**config.mk**
```make
export PLATFORM = ihp-sg13g2
export DESIGN_NAME = ov5640_capture
export DESIGN_NICKNAME = d
export VERILOG_FILES = /design/src/rtl/ov5640_cap_pkg.sv /design/src/rtl/ov5640_capture_rgb565_packer.sv /design/src/rtl/ov5640_capture.sv
export SDC_FILE = /design/constraint.sdc
export NUM_CORES = 1
export LEC_CHECK = 0
export ABC_AREA = 1
export BUFFER_PORTS_ARGS = -buffer_cell sg13g2_buf_4
export CORE_MARGIN = 22
export CORE_UTILIZATION = 45
export CTS_CLUSTER_SIZE = 5
export DETAILED_ROUTE_END_ITERATION = 10
export GPL_TIMING_DRIVEN = 0
export PLACE_DENSITY = 0.72
export SETUP_SLACK_MARGIN = 0.4
export SLEW_MARGIN = 20
export SYNTH_ARGS = -nofsm -noshare
export SYNTH_HDL_FRONTEND = slang
export SYNTH_SLANG_ARGS = --single-unit
```
**constraint.sdc**
```tcl
create_clock -name cmos_clk_i -period 3.83 [get_ports cmos_clk_i]
set_input_delay 0.766 -clock cmos_clk_i [delete_from_list [all_inputs] [get_ports cmos_clk_i]]
set_output_delay 0.766 -clock cmos_clk_i [all_outputs]
set_load 0.02 [all_outputs]
```
**src/rtl/ov5640_cap_pkg.sv**
```systemverilog
// Shared types and constants for the OV5640 capture path and its display-side reader.
// The word layout lives here so writer and reader agree on where pixel n sits in a 64-bit word.
package ov5640_cap_pkg;

  typedef enum logic [1:0] {
    SKIP,
    WAIT_FRAME,
    CAPTURE
  } cap_state_e;

  localparam int DEF_IMG_WIDTH    = 1280;
  localparam int DEF_IMG_HEIGHT   = 720;
  localparam int DEF_BURST_PIXELS = 160;
  localparam int DEF_SKIP_FRAMES  = 10;

  localparam int PIX_PER_WORD = 4;
  localparam int PIX_W        = 16;

  // Element 3 is bits [63:48]; pixel 0 of a word lands there.
  typedef logic [PIX_PER_WORD-1:0][PIX_W-1:0] cam_word_t;

  function automatic logic [1:0] pix_slot(input logic [1:0] n);
    return 2'(PIX_PER_WORD - 1) - n;
  endfunction

endpackage

```
**src/rtl/ov5640_capture_rgb565_packer.sv**
```systemverilog
// Pairs DVP bytes into RGB565 pixels (high byte first) and packs four pixels per 64-bit word.
// clear_i drops any partial byte, pixel or word; word_valid_o is a registered one-cycle strobe.
module rgb565_packer
  import ov5640_cap_pkg::*;
(
  input  logic        clk_i,
  input  logic        rst_i,
  input  logic        clear_i,
  input  logic        byte_valid_i,
  input  logic        pack_en_i,
  input  logic [7:0]  data_i,
  output logic        pixel_done_o,
  output logic        word_valid_o,
  output logic [63:0] word_o
);

  logic       phase_q;
  logic [7:0] hi_q;
  logic [1:0] pix_idx_q;
  cam_word_t  acc_q, acc_d;
  cam_word_t  word_q;
  logic       word_valid_q;
  logic       pack;

  always_comb begin
    pixel_done_o = byte_valid_i & phase_q & ~clear_i;
    pack         = pixel_done_o & pack_en_i;
    acc_d        = acc_q;
    acc_d[pix_slot(pix_idx_q)] = {hi_q, data_i};
  end

  always_ff @(posedge clk_i or posedge rst_i) begin
    if (rst_i) begin
      phase_q      <= 1'b0;
      hi_q         <= '0;
      pix_idx_q    <= '0;
      acc_q        <= '0;
      word_q       <= '0;
      word_valid_q <= 1'b0;
    end else begin
      word_valid_q <= 1'b0;
      if (clear_i) begin
        phase_q   <= 1'b0;
        pix_idx_q <= '0;
      end else if (byte_valid_i) begin
        phase_q <= ~phase_q;
        if (!phase_q) hi_q <= data_i;
        if (pack) begin
          acc_q <= acc_d;
          if (pix_idx_q == 2'(PIX_PER_WORD - 1)) begin
            word_q       <= acc_d;
            word_valid_q <= 1'b1;
            pix_idx_q    <= '0;
          end else begin
            pix_idx_q <= pix_idx_q + 2'd1;
          end
        end
      end
    end
  end

  assign word_valid_o = word_valid_q;
  assign word_o       = word_q;

endmodule

```
**src/rtl/ov5640_capture.sv**
```systemverilog
// OV5640 DVP capture: frame-skip FSM, line/pixel bookkeeping and DDR3 write/burst signalling.
// All inputs are registered once; edges compare the registered copy with its previous value.
module ov5640_capture
  import ov5640_cap_pkg::*;
#(
  parameter int IMG_WIDTH    = DEF_IMG_WIDTH,
  parameter int IMG_HEIGHT   = DEF_IMG_HEIGHT,
  parameter int BURST_PIXELS = DEF_BURST_PIXELS,
  parameter int SKIP_FRAMES  = DEF_SKIP_FRAMES
) (
  input  logic        cmos_clk_i,
  input  logic        cmos_rst_i,
  input  logic        cmos_vsync_i,
  input  logic        cmos_href_i,
  input  logic [7:0]  cmos_data_i,
  output logic        ddr3_wr_addr_rst_o,
  output logic        ddr3_wr_en_o,
  output logic [63:0] ddr3_data_cam_o,
  output logic        ddr3_wr_req_o,
  output logic        frame_done_o,
  output logic        line_err_o
);

  localparam int WORDS_PER_BURST = BURST_PIXELS / PIX_PER_WORD;
  localparam int WCNT_W = (WORDS_PER_BURST > 1) ? $clog2(WORDS_PER_BURST) : 1;
  localparam int PCNT_W = $clog2(IMG_WIDTH + 2);
  localparam int LCNT_W = $clog2(IMG_HEIGHT + 1);
  localparam int SCNT_W = (SKIP_FRAMES > 1) ? $clog2(SKIP_FRAMES) : 1;
  localparam logic [WCNT_W-1:0] WCNT_LAST = WCNT_W'(WORDS_PER_BURST - 1);
  localparam logic [PCNT_W-1:0] PCNT_FULL = PCNT_W'(IMG_WIDTH);
  localparam logic [PCNT_W-1:0] PCNT_SAT  = PCNT_W'(IMG_WIDTH + 1);
  localparam logic [LCNT_W-1:0] LCNT_LAST = LCNT_W'(IMG_HEIGHT - 1);
  localparam logic [LCNT_W-1:0] LCNT_END  = LCNT_W'(IMG_HEIGHT);
  localparam logic [SCNT_W-1:0] SCNT_LAST = SCNT_W'(SKIP_FRAMES - 1);
  localparam cap_state_e RST_STATE = (SKIP_FRAMES == 0) ? WAIT_FRAME : SKIP;

  cap_state_e state_q, state_d;
  logic vsync_q, vsync_qq, href_q, href_qq;
  logic [7:0] data_q;
  logic vsync_rise, href_rise, href_fall;
  logic capture, frame_start, byte_valid, pack_en, line_end, packer_clear;
  logic pixel_done, word_valid;
  logic [63:0] word;
  logic in_line_q, in_line_d;
  logic [PCNT_W-1:0] pix_cnt_q, pix_cnt_d;
  logic [LCNT_W-1:0] line_cnt_q, line_cnt_d;
  logic [WCNT_W-1:0] word_cnt_q, word_cnt_d;
  logic [SCNT_W-1:0] skip_cnt_q, skip_cnt_d;
  logic line_err_q, line_err_d, done_q, done_d, req_q, req_d, arst_q;

  always_ff @(posedge cmos_clk_i or posedge cmos_rst_i) begin
    if (cmos_rst_i) begin
      vsync_q  <= 1'b0;
      vsync_qq <= 1'b0;
      href_q   <= 1'b0;
      href_qq  <= 1'b0;
      data_q   <= '0;
    end else begin
      vsync_q  <= cmos_vsync_i;
      vsync_qq <= vsync_q;
      href_q   <= cmos_href_i;
      href_qq  <= href_q;
      data_q   <= cmos_data_i;
    end
  end

  assign vsync_rise = vsync_q & ~vsync_qq;
  assign href_rise  = href_q & ~href_qq;
  assign href_fall  = ~href_q & href_qq;

  always_ff @(posedge cmos_clk_i or posedge cmos_rst_i) begin
    if (cmos_rst_i) state_q <= RST_STATE;
    else            state_q <= state_d;
  end

  always_comb begin
    state_d = state_q;
    case (state_q)
      SKIP:       if (vsync_rise && skip_cnt_q == SCNT_LAST) state_d = WAIT_FRAME;
      WAIT_FRAME: if (vsync_rise) state_d = CAPTURE;
      CAPTURE:    state_d = CAPTURE;
      default:    state_d = RST_STATE;
    endcase
  end

  always_comb begin
    capture     = (state_q == CAPTURE);
    frame_start = vsync_rise & (state_q != SKIP);
  end

  // vsync wins over href: a coinciding byte is dropped and the line is never counted.
  assign byte_valid   = capture & href_q & ~vsync_rise & (in_line_q | href_rise);
  assign line_end     = capture & href_fall & in_line_q & ~vsync_rise;
  assign packer_clear = ~capture | ~href_q | vsync_rise;
  assign pack_en      = (line_cnt_q != LCNT_END) & (pix_cnt_q < PCNT_FULL);

  rgb565_packer u_packer (
    .clk_i        (cmos_clk_i),
    .rst_i        (cmos_rst_i),
    .clear_i      (packer_clear),
    .byte_valid_i (byte_valid),
    .pack_en_i    (pack_en),
    .data_i       (data_q),
    .pixel_done_o (pixel_done),
    .word_valid_o (word_valid),
    .word_o       (word)
  );

  always_comb begin
    in_line_d  = in_line_q;
    pix_cnt_d  = pix_cnt_q;
    line_cnt_d = line_cnt_q;
    word_cnt_d = word_cnt_q;
    skip_cnt_d = skip_cnt_q;
    line_err_d = line_err_q;
    done_d     = 1'b0;
    req_d      = 1'b0;
    if (state_q == SKIP && vsync_rise) skip_cnt_d = skip_cnt_q + SCNT_W'(1);
    if (frame_start) begin
      in_line_d  = 1'b0;
      pix_cnt_d  = '0;
      line_cnt_d = '0;
      word_cnt_d = '0;
      line_err_d = 1'b0;
    end else if (capture) begin
      if (href_rise) in_line_d = 1'b1;
      if (pixel_done && pix_cnt_q != PCNT_SAT) pix_cnt_d = pix_cnt_q + PCNT_W'(1);
      if (line_end) begin
        in_line_d = 1'b0;
        pix_cnt_d = '0;
        if (line_cnt_q != LCNT_END) line_cnt_d = line_cnt_q + LCNT_W'(1);
        if (line_cnt_q == LCNT_LAST) done_d = 1'b1;
        if (pix_cnt_q != PCNT_FULL) line_err_d = 1'b1;
      end
      if (word_valid) begin
        if (word_cnt_q == WCNT_LAST) begin
          word_cnt_d = '0;
          req_d      = 1'b1;
        end else begin
          word_cnt_d = word_cnt_q + WCNT_W'(1);
        end
      end
    end
  end

  always_ff @(posedge cmos_clk_i or posedge cmos_rst_i) begin
    if (cmos_rst_i) begin
      in_line_q  <= 1'b0;
      pix_cnt_q  <= '0;
      line_cnt_q <= '0;
      word_cnt_q <= '0;
      skip_cnt_q <= '0;
      line_err_q <= 1'b0;
      done_q     <= 1'b0;
      req_q      <= 1'b0;
      arst_q     <= 1'b0;
    end else begin
      in_line_q  <= in_line_d;
      pix_cnt_q  <= pix_cnt_d;
      line_cnt_q <= line_cnt_d;
      word_cnt_q <= word_cnt_d;
      skip_cnt_q <= skip_cnt_d;
      line_err_q <= line_err_d;
      done_q     <= done_d;
      req_q      <= req_d;
      arst_q     <= frame_start;
    end
  end

  assign ddr3_wr_addr_rst_o = arst_q;
  assign ddr3_wr_en_o       = word_valid;
  assign ddr3_data_cam_o    = word;
  assign ddr3_wr_req_o      = req_q;
  assign frame_done_o       = done_q;
  assign line_err_o         = line_err_q;

endmodule
```
== After elaboration in Yosys (flattened, before gate mapping) ==
Index checks and enable logic that the tools add are counted.
W data, S select, Z words.
Storage, ports and cells
  output and inout bits: 69
  logic and storage cells: 140
  register bits: 190
  bits of input ports: 12
Cells by class
  multiplexer cells: 44
  add/sub/neg operators: 6
  bitwise logic cells: 24
  $lt $le $gt $ge: 3
  reductions and logical operators: 25
  equal/unequal tests: 11
Operators by type and width (number)
  $bwmux W64: 1
  $mux W11: 4
  $mux W10: 4
  $demux W16 S2: 1
  $mux W6: 4
  $mux W1: 22
  $ne A11 B11 Y1 const B: 2
  $mux W16: 1
  $reduce_bool A2 Y1: 8
  $and A1 B1 Y1: 14
  $mux W2: 6
  $reduce_and A3 Y1: 4
  $add A11 B1 Y11 const B: 1
  $lt A11 B11 Y1 const B: 1
  $add A10 B1 Y10 const B: 1
  $eq A10 B10 Y1 const B: 1
  $ne A10 B10 Y1 const B: 1
  $reduce_and A2 Y1: 5
  $not A1 Y1: 7
  $add A6 B1 Y6 const B: 1
  $eq A6 B6 Y1 const B: 1
  $pmux W2 S3: 1
  $reduce_bool A3 Y1: 2
  $add A4 B1 Y4 const B: 1
  other kinds (12): 19

== Depth between registers and ports, before layout ==
Gate-level depths: netlist of the first run.
  depth after elaboration: 12
  depth in mapped cells: 12
  gate-level depth less buffers: 10

== Modules after synthesis ==
A second synthesis of the first run with hierarchy kept.
Unflattened totals
  cell total of the unflattened synthesis: 900
  area total of the unflattened synthesis: 14883.4 um^2
By module, submodules not included
  rgb565_packer: seq. area each 6074.6 um^2, times used 1, area an instance 10714.0 um^2, cells each 654
  ov5640_capture: seq. area each 2449.4 um^2, times used 1, area an instance 4169.4 um^2, cells each 246

== Least setup slack after synthesis of the first run ==
OpenSTA, ideal clock, no wires.
  kind: reg-to-reg
  start: reg state_q[0]
  end: reg u_packer.word_q, in the netlist u_packer.word_o[17]
  path buffers: 4
  arrival: 1087 ps
  data required time: 3702 ps
  stages on the path, launching flop included: 12
  period minus slack after synthesis: 1215 ps
  library setup time: 128 ps
  setup slack: 2615 ps
  path through: dfrbpq_1 -> inv_1 -> nand3_1 -> nor3_2 -> nand2_1 -> nor2_2 -> buf_8 -> nand2b_2 -> buf_4 -> buf_16 -> buf_8 -> o21ai_1
On the way
  cells in the longest elaborated chain, start to end: 8
  elaborated cells between the ends (all ways): 12
  those cells by class: eq/ne: 1; bitwise: 10; reduce/logical: 1
Ends and longest elaborated chain
  start: declaration: line ov5640_capture.sv:37  | cap_state_e state_q, state_d;
  start signal: assignment: line ov5640_capture.sv:73  | else state_q <= state_d;
  $eq A2 B2 Y1 (*): line ov5640_capture.sv:87  | capture = (state_q == CAPTURE);
  $and A1 B1 Y1 or $not A1 Y1 (tied branches): line ov5640_capture.sv:92, ov5640_capture.sv:94
  $and A1 B1 Y1 or $or A1 B1 Y1 (tied branches) (2 in a row): line ov5640_capture.sv:92, ov5640_capture.sv:94
  $and A1 B1 Y1 or $not A1 Y1 (tied branches)
  $and A1 B1 Y1: line ov5640_capture_rgb565_packer.sv:26  | pixel_done_o = byte_valid_i & phase_q & ~clear_i;
  $and A1 B1 Y1: line ov5640_capture_rgb565_packer.sv:27  | pack = pixel_done_o & pack_en_i;
  $reduce_and A4 Y1 (no line) (*)
  end signal: assignment: line ov5640_capture_rgb565_packer.sv:38  | word_q <= '0;
  end signal: assignment: line ov5640_capture_rgb565_packer.sv:51  | word_q <= acc_d;
  end: declaration: line ov5640_capture_rgb565_packer.sv:21  | cam_word_t word_q;
Every way passes the cells marked *; elsewhere a longest branch is shown, timed or not.
A chain may end at the register's enable or synchronous reset.

== Final worst setup path of the first run ==
  start: reg state_q[0]
  end: reg u_packer.word_q, in the netlist u_packer.word_o[34]
The elaborated chain is that of the path after synthesis.

==> flow_summary.yaml, run 1 <==
outcome:
  run_status: "finished with violations"
  failing_checks: "fanout limit"
power:
  power_report.internal_total_uw: 4000
  power.ir.vdd_worst_mv: 4.19
  p_leak_uw: 0.953
  power.sequential.fraction: 0.557
  swShare: 0.174
  net-switching-power_uw: 842
  power_density_nw_per_um2: 286
  power.share.clock: 0.380
  comb_power_share: 0.063
synthesis:
  synth_largest_type_area_fraction: 0.621
  syn_inst: 798
  most_used_flip_flop_cell_after_synthesis: "dfrbpq_1"
  synth_warnings: 1
  synth_top_cells_by_area: "dfrbpq_1 (62%), nand2_1 (7.0%), nor2_1 (6.7%), o21ai_1 (6.7%), a21oi_1 (6.5%)"
  synth.avg_cell_area_um2: 17.2
  synth_seq_area_share: 0.621
  synth.cell_area_um2: 13700
  ys_seq_elements: 174
  syn-num-nets: 810
  synth.cells.most_frequent: "dfrbpq_1 (174), nand2_1 (133), nor2_1 (127), o21ai_1 (101), a21oi_1 (98)"
  yosys.cell_types.count: 28
  synth_most_common_cell: "dfrbpq_1"
  yosysTopAreaCell: "dfrbpq_1"
grt:
  grt_antenna_before_repair: 0
  grt_use_metal4: 0.00195
  globalRouteTotalUtil: 0.0783
  gr-total-overflow: 0
  grt_max_degree: 17
  grt_use_metal3: 0.121
  grt.busiest_layer: "Metal2"
  grt_first_pass_wirelength_mm: 43.3
  global_route_track_usage_on_metal2: 0.200
  grt_pass1_vias: 6392
timing:
  worst_slew_pin_slew_ps: 366
  hold_fails_final_rpt: 0
  tns_ps: 0
  slew_violations: 0
  fanout_violations: 1
  post_route_hold_slack_ps: 231
  achievable_frequency_ghz: 0.457
  slew_headroom: 0.854
  period_minus_slack_ps: 2190
  timing.final.setup_violations: 0
  share_of_the_cycle_needed_by_the_critical_path_after_routing: 0.572
  unrepaired_setup_endpoints_after_global_routing: "false"
  clock_skew_ps: 8.26
routing:
  route.detailed.vias_per_inst: 6.17
  drt_first_iter_violations: 320
  detail-route-antenna-nets: 0
  drt-pass1-iter-count: 4
  postRouteWirelength_mm: 27.8
  route.detailed.drc: 0
  vias: 6211
  avgRoutedWirePerCell_um: 27.6
die:
  std_cell_rows: 46
  overall_die_width_um: 219
  die_h_um: 219
  initial_utilization: 0.453
  die_area_um2: 47800
  tap-cell-count: 0
  coreArea_um2: 30300
  pin_count: 81
clock_tree:
  cts-root-buf: "buf_8"
  ctsHoldBuffers: 0
  insertion_delay_ps: 370
  cts_max_level: 5
  clock_sinks: 174
  tritoncts: "done"
  clk_pin_slew_worst_paths_ps: 30
  cts_buffer_depth: 3
  cts_setup_buffers: 0
  numCtsBuffers: 49
  post_cts_resize_count: 0
finish:
  insertedDiodeCount: 0
  area_growth_pct: 23.5
  finish.net_count: 1007
  post_route_cells_drive_above_1_share: 0.159
place:
  dpl_hpwl_mm: 20.5
  routabilityCongestion: 0.523
  portBuffers: 80
worst_setup_path:
  arrival_ps: 2410
  worstPathMaxFanout: 8
  cp-end-kind: "flip-flop"
  worstSetupStartpointType: "flip-flop"
  critical_path_start_end_classification: "reg -> reg"
  critPathRequiredTime_ps: 4050
run:
  cap_viol_max_count: 0
min_path:
  timing.hold.worst.class: "reg -> reg"
[per-stage QoR]
stage / worst slack [ps] / area, um^2 / std cells / utilization / total power (uW)
2_1_floorplan: 1350 / 13700 / 798 / - / 2910
3_3_place_gp: 667 / 14900 / 878 / 0.491 / 3000
3_5_place_dp: 1670 / 15400 / 944 / 0.507 / 3020
4_1_cts: 1650 / 16900 / 1007 / 0.559 / 4850
5_1_grt: 1490 / 16900 / 1007 / 0.559 / 4970
6_report: 1640 / 16900 / 1007 / 0.559 / 4840
[cells by family (layout without fill, tap and decap cells)]
| kind of cell | count (synthesis) | after routing | share of synthesized area |
|---|---|---|---|
| AO/OA/AOI/OAI | 199 | 199 | 0.132 |
| XOR/XNOR | 8 | 8 | 0.00846 |
| buffers and inverters | 97 | 306 | 0.0581 |
| flip-flops | 174 | 174 | 0.621 |
| AND/OR/NAND/NOR | 320 | 320 | 0.181 |
[power groups by stage]
stage | clock, uW | sequential (uW) | combinational [uW]
floorplan | 0 | 2710 | 193
global placement | 0 | 2720 | 281
finish | 1840 | 2700 | 305
detailed placement | 0 | 2720 | 303
global route | 1930 | 2700 | 340
CTS | 1850 | 2700 | 306
[flip-flops by register name, summed over array words and instances (netlist names), 2 cells and up]
register / flops
skip_cnt_q: 4
data_q: 8
u_packer.acc_q: 48
word_cnt_q: 6
line_cnt_q: 10
u_packer.pix_idx_q: 2
u_packer.hi_q: 8
u_packer.word_o: 64
pix_cnt_q: 11
state_q: 2
[cell usage in the layout (no fill, tap or decap), types with 2 or more instances in the layout]
cell / n
dfrbpq_1: 174
nand2_1: 133
nor2_1: 127
o21ai_1: 101
a21oi_1: 98
buf_1: 88
buf_4: 81
inv_1: 64
buf_8: 40
buf_16: 17
buf_2: 14
nand3_1: 13
nor2b_1: 13
nor3_1: 12
xnor2_1: 7
nand2b_1: 6
nor4_1: 3
nand3b_1: 3
nor2_2: 2
nand2b_2: 2
inv_2: 2
[path summary, 6_finish.rpt]
kind                       startpoint                  end  slack, ps  depth (start not counted)
setup reg to reg           state_q[0]  u_packer.word_o[34]       1640                         14
hold reg to reg                href_q              href_qq        230                          0
setup / recovery           state_q[0]  u_packer.word_o[34]       1640                         14
hold / removal                 href_q              href_qq        230                          0
max in group asynchronous  cmos_rst_i         pix_cnt_q[5]       2250                          7
min in group asynchronous  cmos_rst_i  u_packer.word_o[40]        890                          4
[layer usage]
metal / vias to the layer above / wire length, um
Metal1: 3152 / -
Metal2: 2907 / 14800
Metal3: 149 / 12000
Metal4: 3 / 1040
Metal5: - / 22
[worst max-delay path, cell delays in order (launching register included)]
cell and delay, ps:
dfrbpq_1 190, inv_1 40, nand3_1 120, nor3_2 230, nand2_1 110, nor2_2 90, buf_8 90, buf_1 150
nand2b_2 70, buf_4 120, buf_16 90, buf_1 250, buf_8 150, buf_1 170, o21ai_1 170
[final cells by class]
| cell class | count | area (um^2) |
|---|---|---|
| flip-flops and latches | 174 | 8520 |
| multi-input cells | 527 | 4400 |
| plain buffers | 45 | 512 |
| inverters | 52 | 287 |
| fillers | 1617 | 13400 |
| repair buffers | 146 | 1640 |
| clock inverters | 14 | 76.2 |
| clock buffers | 49 | 1500 |
Note: power is estimated with default switching activity, not from simulation.
==> inputs of run 2 (changes only) <==
--- a/config.mk
+++ b/config.mk
@@ -12,7 +12,7 @@
 export CTS_CLUSTER_SIZE = 5
 export DETAILED_ROUTE_END_ITERATION = 10
 export GPL_TIMING_DRIVEN = 0
-export PLACE_DENSITY = 0.72
+export PLACE_DENSITY = 0.69
 export SETUP_SLACK_MARGIN = 0.4
 export SLEW_MARGIN = 20
 export SYNTH_ARGS = -nofsm -noshare
==> constraint.sdc (replaced) <==
create_clock -name cmos_clk_i -period 2.2 [get_ports cmos_clk_i]
set_input_delay 0.44 -clock cmos_clk_i [delete_from_list [all_inputs] [get_ports cmos_clk_i]]
set_output_delay 0.44 -clock cmos_clk_i [all_outputs]
set_load 0.02 [all_outputs]
==> flow_summary.yaml, run 2 (synthesized netlist as in run 1, its figures left out) <==
outcome:
  run_status: "finished with violations"
  failing_checks: "fanout limit"
power:
  p_leak_uw: 0.956
  power_density_nw_per_um2: 495
  power.ir.vdd_worst_mv: 21.6
worst_setup_path:
  max_stage_delay_ps: 200
  reg2reg_depth: 12
  rr_endpoint: "u_packer.acc_q[54]"
  reg2reg_slack_ps: 530
  cpMostUsedCell: "buf_2"
  critical_path_start_end_classification: "reg -> reg"
  arrival_ps: 1910
  critPathSlowestCell: "dfrbpq_1"
  worstPathCellList: "inv_1 -> nand3_1 -> nor3_2 -> nand2_1 -> nor2_2 -> buf_8 -> buf_2 -> buf_2 -> buf_1 -> buf_2 -> buf_1 -> a21oi_1"
  worstPathMaxFanout: 8
  cp-end-kind: "flip-flop"
  worst_r2r_startpoint: "state_q[0]"
  crit_path_start: "state_q[0]"
  critPathRequiredTime_ps: 2430
  worst_setup_path_endpoint: "u_packer.acc_q[54]"
  worstSetupStartpointType: "flip-flop"
min_path:
  timing.hold.worst.class: "in -> reg"
  worstHoldPathCells: 1
clock_tree:
  clk_pin_slew_worst_paths_ps: 30
  ctsHoldBuffers: 0
  cts_buffer_depth: 3
  cts-root-buf: "buf_8"
  clock_sinks: 174
  insertion_delay_ps: 370
  cts_max_level: 5
  numCtsBuffers: 49
  tritoncts: "done"
die:
  die_area_um2: 47800
  die_h_um: 219
  initial_utilization: 0.453
  pin_count: 81
  std_cell_rows: 46
  tap-cell-count: 0
  coreArea_um2: 30300
  overall_die_width_um: 219
routing:
  vias: 6203
  metal3RoutedLength_mm: 12.6
  detail-route-antenna-nets: 0
  drt-pass1-iter-count: 5
  avgRoutedWirePerCell_um: 27.5
  route.detailed.vias_per_inst: 6.12
  route.detailed.drc: 0
  drt-metal2-wl_mm: 14.3
  metal4WireLength_mm: 1.04
  postRouteWirelength_mm: 27.9
  drt_first_iter_violations: 299
finish:
  area_growth_pct: 24.2
  final_common_cell: "dfrbpq_1"
  register_area_um2: 8520
  largest_register_ff_count: 64
  area_taken_by_multi_input_logic_gates_um2: 4400
  post_route_cells_drive_above_1_share: 0.167
  finish.net_count: 1013
  fill_cells: 1594
  insertedDiodeCount: 0
  layout_common_cells: "dfrbpq_1 (174), nand2_1 (133), nor2_1 (126)"
  final_instance_count_without_filler_cells: 1013
timing:
  period_minus_slack_ps: 1670
  clock_skew_ps: 5.24
  share_of_the_cycle_needed_by_the_critical_path_after_routing: 0.760
  timing.final.setup_violations: 0
  hold_fails_final_rpt: 0
  achievable_frequency_ghz: 0.598
  fanout_violations: 1
  unrepaired_setup_endpoints_after_global_routing: "false"
  worst_slew_pin_slew_ps: 239
  slew_violations: 0
  tns_ps: 0
  slew_headroom: 0.905
grt:
  grt_antenna_before_repair: 0
  grt_max_degree: 17
  grt_first_pass_wirelength_mm: 43.2
  globalRouteTotalUtil: 0.0786
  gr-total-overflow: 0
  grt_pass1_vias: 6388
place:
  dpl_hpwl_mm: 20.5
  portBuffers: 80
  dpl.cell_count: 945
  routabilityCongestion: 0.526
run:
  cap_viol_max_count: 0
## run 2: cell types whose count changed in the layout (fill, tap and decap cells not counted)
cell / before / now
buf_8: 40 / 41
inv_2: 2 / 1
nor2_1: 127 / 126
buf_4: 81 / 84
inv_4: 0 / 1
nor2_2: 2 / 3
buf_2: 14 / 18
buf_1: 88 / 86
## run 2: through the flow
| stage | util | worst slack (ps) | area, um^2 | hold slack [ps] | total power, uW |
|---|---|---|---|---|---|
| 6_report | 0.562 | 527 | 17000 | 160 | 8430 |
| 5_1_grt | 0.562 | 389 | 17000 | 120 | 8680 |
| 4_1_cts | 0.560 | 398 | 17000 | 133 | 8450 |
| 3_5_place_dp | 0.507 | 37.5 | 15400 | 217 | 5250 |
| 3_3_place_gp | 0.491 | 330 | 14900 | 216 | 5220 |
| 2_1_floorplan | - | 791 | 13700 | 201 | 5050 |
## run 2: layout make-up
class | instances | area share
Buffer | 45 | 0.0300
Clock buffer | 49 | 0.0883
Clock inverter | 14 | 0.00447
Inverter | 52 | 0.0170
Multi-Input combinational cell | 527 | 0.258
Sequential cell | 174 | 0.500
Timing Repair Buffer | 152 | 0.101
## run 2: critical path, delay by kind of cell, from the launching register on
| family | cells | cell delay, ps |
|---|---|---|
| and+or+nand+nor | 4 | 380 |
| buffers and inverters | 7 | 870 |
| AOI/OAI and AO/OA | 1 | 100 |
| DFF | 1 | 200 |
## run 2: power by group
part	internal (uW)	switching, uW	total (uW)
logic	175	357	532
registers	4610	81.6	4690
clock network	2170	1030	3210
total	6960	1470	8430
## run 2: worst min-delay path by stage
stage	from	to	slack (ps)
final	cmos_data_i[7]	data_q[7]	160
after global routing	cmos_data_i[7]	data_q[7]	120
after CTS	cmos_data_i[7]	data_q[7]	130
after detailed placement	vsync_q	vsync_qq	220
after global placement	vsync_q	vsync_qq	220
after floorplan	href_q	href_qq	200
## run 2: routing by layer
layer,up-vias,part of all wire,global-route usage
Metal5,-,0.0016,0
Metal4,3,0.037,0.00260
Metal3,141,0.45,0.127
Metal2,2894,0.51,0.192
Metal1,3165,-,-
## run 2: what timing repair did
| action | CTS | global route |
|---|---|---|
| resized for setup | 8 | 6 |
| setup buffers | 1 | 4 |
| pin swaps | 1 | 2 |
| setup endpoints to repair | 90 | 76 |
==> inputs of run 3 (changes only) <==
--- a/config.mk
+++ b/config.mk
@@ -5,14 +5,14 @@
 export SDC_FILE = /design/constraint.sdc
 export NUM_CORES = 1
 export LEC_CHECK = 0
-export ABC_AREA = 1
+export ABC_AREA = 0
 export BUFFER_PORTS_ARGS = -buffer_cell sg13g2_buf_4
 export CORE_MARGIN = 22
 export CORE_UTILIZATION = 45
 export CTS_CLUSTER_SIZE = 5
 export DETAILED_ROUTE_END_ITERATION = 10
 export GPL_TIMING_DRIVEN = 0
-export PLACE_DENSITY = 0.69
+export PLACE_DENSITY = 0.72
 export SETUP_SLACK_MARGIN = 0.4
 export SLEW_MARGIN = 20
 export SYNTH_ARGS = -nofsm -noshare
==> constraint.sdc (replaced) <==
create_clock -name cmos_clk_i -period 1.47 [get_ports cmos_clk_i]
set_input_delay 0.294 -clock cmos_clk_i [delete_from_list [all_inputs] [get_ports cmos_clk_i]]
set_output_delay 0.294 -clock cmos_clk_i [all_outputs]
set_load 0.02 [all_outputs]
==> flow_summary.yaml, run 3 <==
timing:
  clock_skew_ps: 27.3
  hold_fails_final_rpt: 0
  post_route_hold_slack_ps: 226
  worst_slew_pin_slew_ps: 261
  slew_headroom: 0.896
  timing.final.setup_violations: 0
  fanout_violations: 1
  achievable_frequency_ghz: 0.699
  share_of_the_cycle_needed_by_the_critical_path_after_routing: 0.974
  period_minus_slack_ps: 1430
  slew_violations: 0
  unrepaired_setup_endpoints_after_global_routing: "true"
synthesis:
  synthMuxAreaShare: 0.176
  most_used_flip_flop_cell_after_synthesis: "dfrbpq_1"
  synth_most_common_cell: "dfrbpq_1"
  yosys.cell_types.count: 36
  yosysTopAreaCell: "dfrbpq_1"
  synth_seq_area_share: 0.607
  main_combinational_cell_family_by_area_after_synthesis: "multiplexers"
  yosys.area_share.xor_xnor: 0.0269
  synth.cell_area_um2: 14000
  yosys.area_share.simple: 0.0785
  ys_seq_elements: 174
  syn_inst: 552
  synth_top_cells_by_area: "dfrbpq_1 (61%), mux2_1 (18%), buf_16 (3.6%), buf_4 (2.1%), xnor2_1 (1.9%)"
  synth_largest_type_area_fraction: 0.607
  synth.cells.most_frequent: "dfrbpq_1 (174), mux2_1 (136), nor2_1 (27), buf_4 (20), xnor2_1 (18)"
  post_synthesis_compound_gate_area_fraction: 0.0233
  synth.avg_cell_area_um2: 25.4
  syn-num-nets: 564
  synth_warnings: 1
min_path:
  min_from: "vsync_q"
  timing.hold.worst.class: "reg -> reg"
  worstHoldPathCells: 0
  min_delay_worst_endpoint: "vsync_qq"
clock_tree:
  insertion_delay_ps: 380
  numCtsBuffers: 49
  cts_buffer_depth: 3
  clk_pin_slew_worst_paths_ps: 30
  cts_max_level: 5
  cts-root-buf: "buf_8"
  tritoncts: "done"
  clock_sinks: 174
worst_setup_path:
  worstPathMaxFanout: 8
  worst_r2r_startpoint: "line_cnt_q[6]"
  cp-end-kind: "flip-flop"
  reg2reg_depth: 11
  rr_endpoint: "u_packer.word_o[14]"
  critical_path_start_end_classification: "reg -> reg"
  crit_path_start: "line_cnt_q[6]"
  worstSetupStartpointType: "flip-flop"
  reg2reg_slack_ps: 40
  critPathRequiredTime_ps: 1710
  arrival_ps: 1670
power:
  p_leak_uw: 0.939
  power_density_nw_per_um2: 674
  power.total_uw: 13100
  power.ir.vdd_worst_mv: 10.8
die:
  die_area_um2: 48700
  tap-cell-count: 0
  die_h_um: 221
  initial_utilization: 0.458
  overall_die_width_um: 221
  std_cell_rows: 46
  pin_count: 81
  coreArea_um2: 30600
finish:
  post_route_cells_drive_above_1_share: 0.354
  finished_layout_cell_area_um2: 19400
  area_growth_pct: 38.1
  layout_common_cells: "dfrbpq_1 (163), mux2_1 (136), buf_4 (101)"
  final_instance_count_without_filler_cells: 819
  insertedDiodeCount: 0
  finish.net_count: 819
  postLayoutCoreUtil: 0.633
  final_common_cell: "dfrbpq_1"
  largest_register_ff_count: 64
grt:
  gr-total-overflow: 0
  grt.busiest_layer: "Metal2"
  globalRouteTotalUtil: 0.0727
  grt_use_metal3: 0.111
  grt_use_metal4: 0.000275
  grt_max_degree: 17
  global_route_track_usage_on_metal2: 0.188
  grt_pass1_vias: 5428
  grt_antenna_before_repair: 0
  grt_first_pass_wirelength_mm: 40.2
routing:
  route.detailed.vias_per_inst: 6.26
  vias: 5124
  drt_first_iter_violations: 201
  drt-pass1-iter-count: 4
  avgRoutedWirePerCell_um: 33.4
  route.detailed.drc: 0
  detail-route-antenna-nets: 0
  postRouteWirelength_mm: 27.3
outcome:
  run_status: "finished with violations"
  failing_checks: "fanout limit"
place:
  dpl_hpwl_mm: 17.5
  routabilityCongestion: 0.504
  dpl.cell_count: 680
  post_dp_cell_area_um2: 15700
  portBuffers: 80
run:
  cap_viol_max_count: 0
-- run 3: report_power, final --
group	internal, uW	switching, uW
sequential	6780	104
clock	3260	1570
combinational	781	584
-- run 3: how the worst max path moves through the flow --
stage	endpoint	slack, ps	cells after the start
2_1_floorplan	u_packer.word_o[12]	180	10
3_3_place_gp	u_packer.word_o[43]	90	10
3_5_place_dp	u_packer.word_o[17]	-340	11
4_1_cts	u_packer.word_o[14]	50	11
5_1_grt	line_cnt_q[6]	-70	11
6_report	u_packer.word_o[14]	40	11
-- run 3: per-stage QoR --
step / setup TNS, ps / setup WS [ps]
finish: 0 / 38.6
global route: -496 / -66.0
CTS: 0 / 50.7
detailed placement: -23810 / -339
global placement: 0 / 90.8
floorplan: 0 / 178
-- run 3: worst max-delay path, stage by stage, from the launching register on --
cell and delay, ps:
dfrbpq_2 180, and2_2 90, and3_1 90, buf_8 80, buf_16 70, a21o_2 130, buf_8 90, nor3_2 130
buf_16 140, buf_16 80, buf_16 70, mux2_1 150
-- run 3: area by class of cell --
class                   instances  area [um^2]
repair buffers                204         3390
clock inverters                14         76.2
fillers                      1278        11300
inverters                      15          111
multi-input cells             309         4460
clock buffers                  49         1500
flip-flops and latches        174         8540
plain buffers                  54         1300
-- run 3: logic make-up after synthesis --
group,Yosys count
simple gates,117
mux,136
buf+inv,69
compound gates,30
flops,174
xor+xnor,26
-- run 3: layer usage --
layer,wire (um),vias to the layer above
Metal5,35,-
Metal4,512,5
Metal3,11500,98
Metal2,15300,2442
Metal1,-,2579
-- run 3: what timing repair did --
action | in CTS | in global routing
hold buffers | 9 | 1
endpoints found under the hold margin | 9 | 1
setup buffers | 42 | 24
pin swaps | 28 | 32
gates resized for setup | 107 | 72
endpoints found under the setup margin | 184 | 156
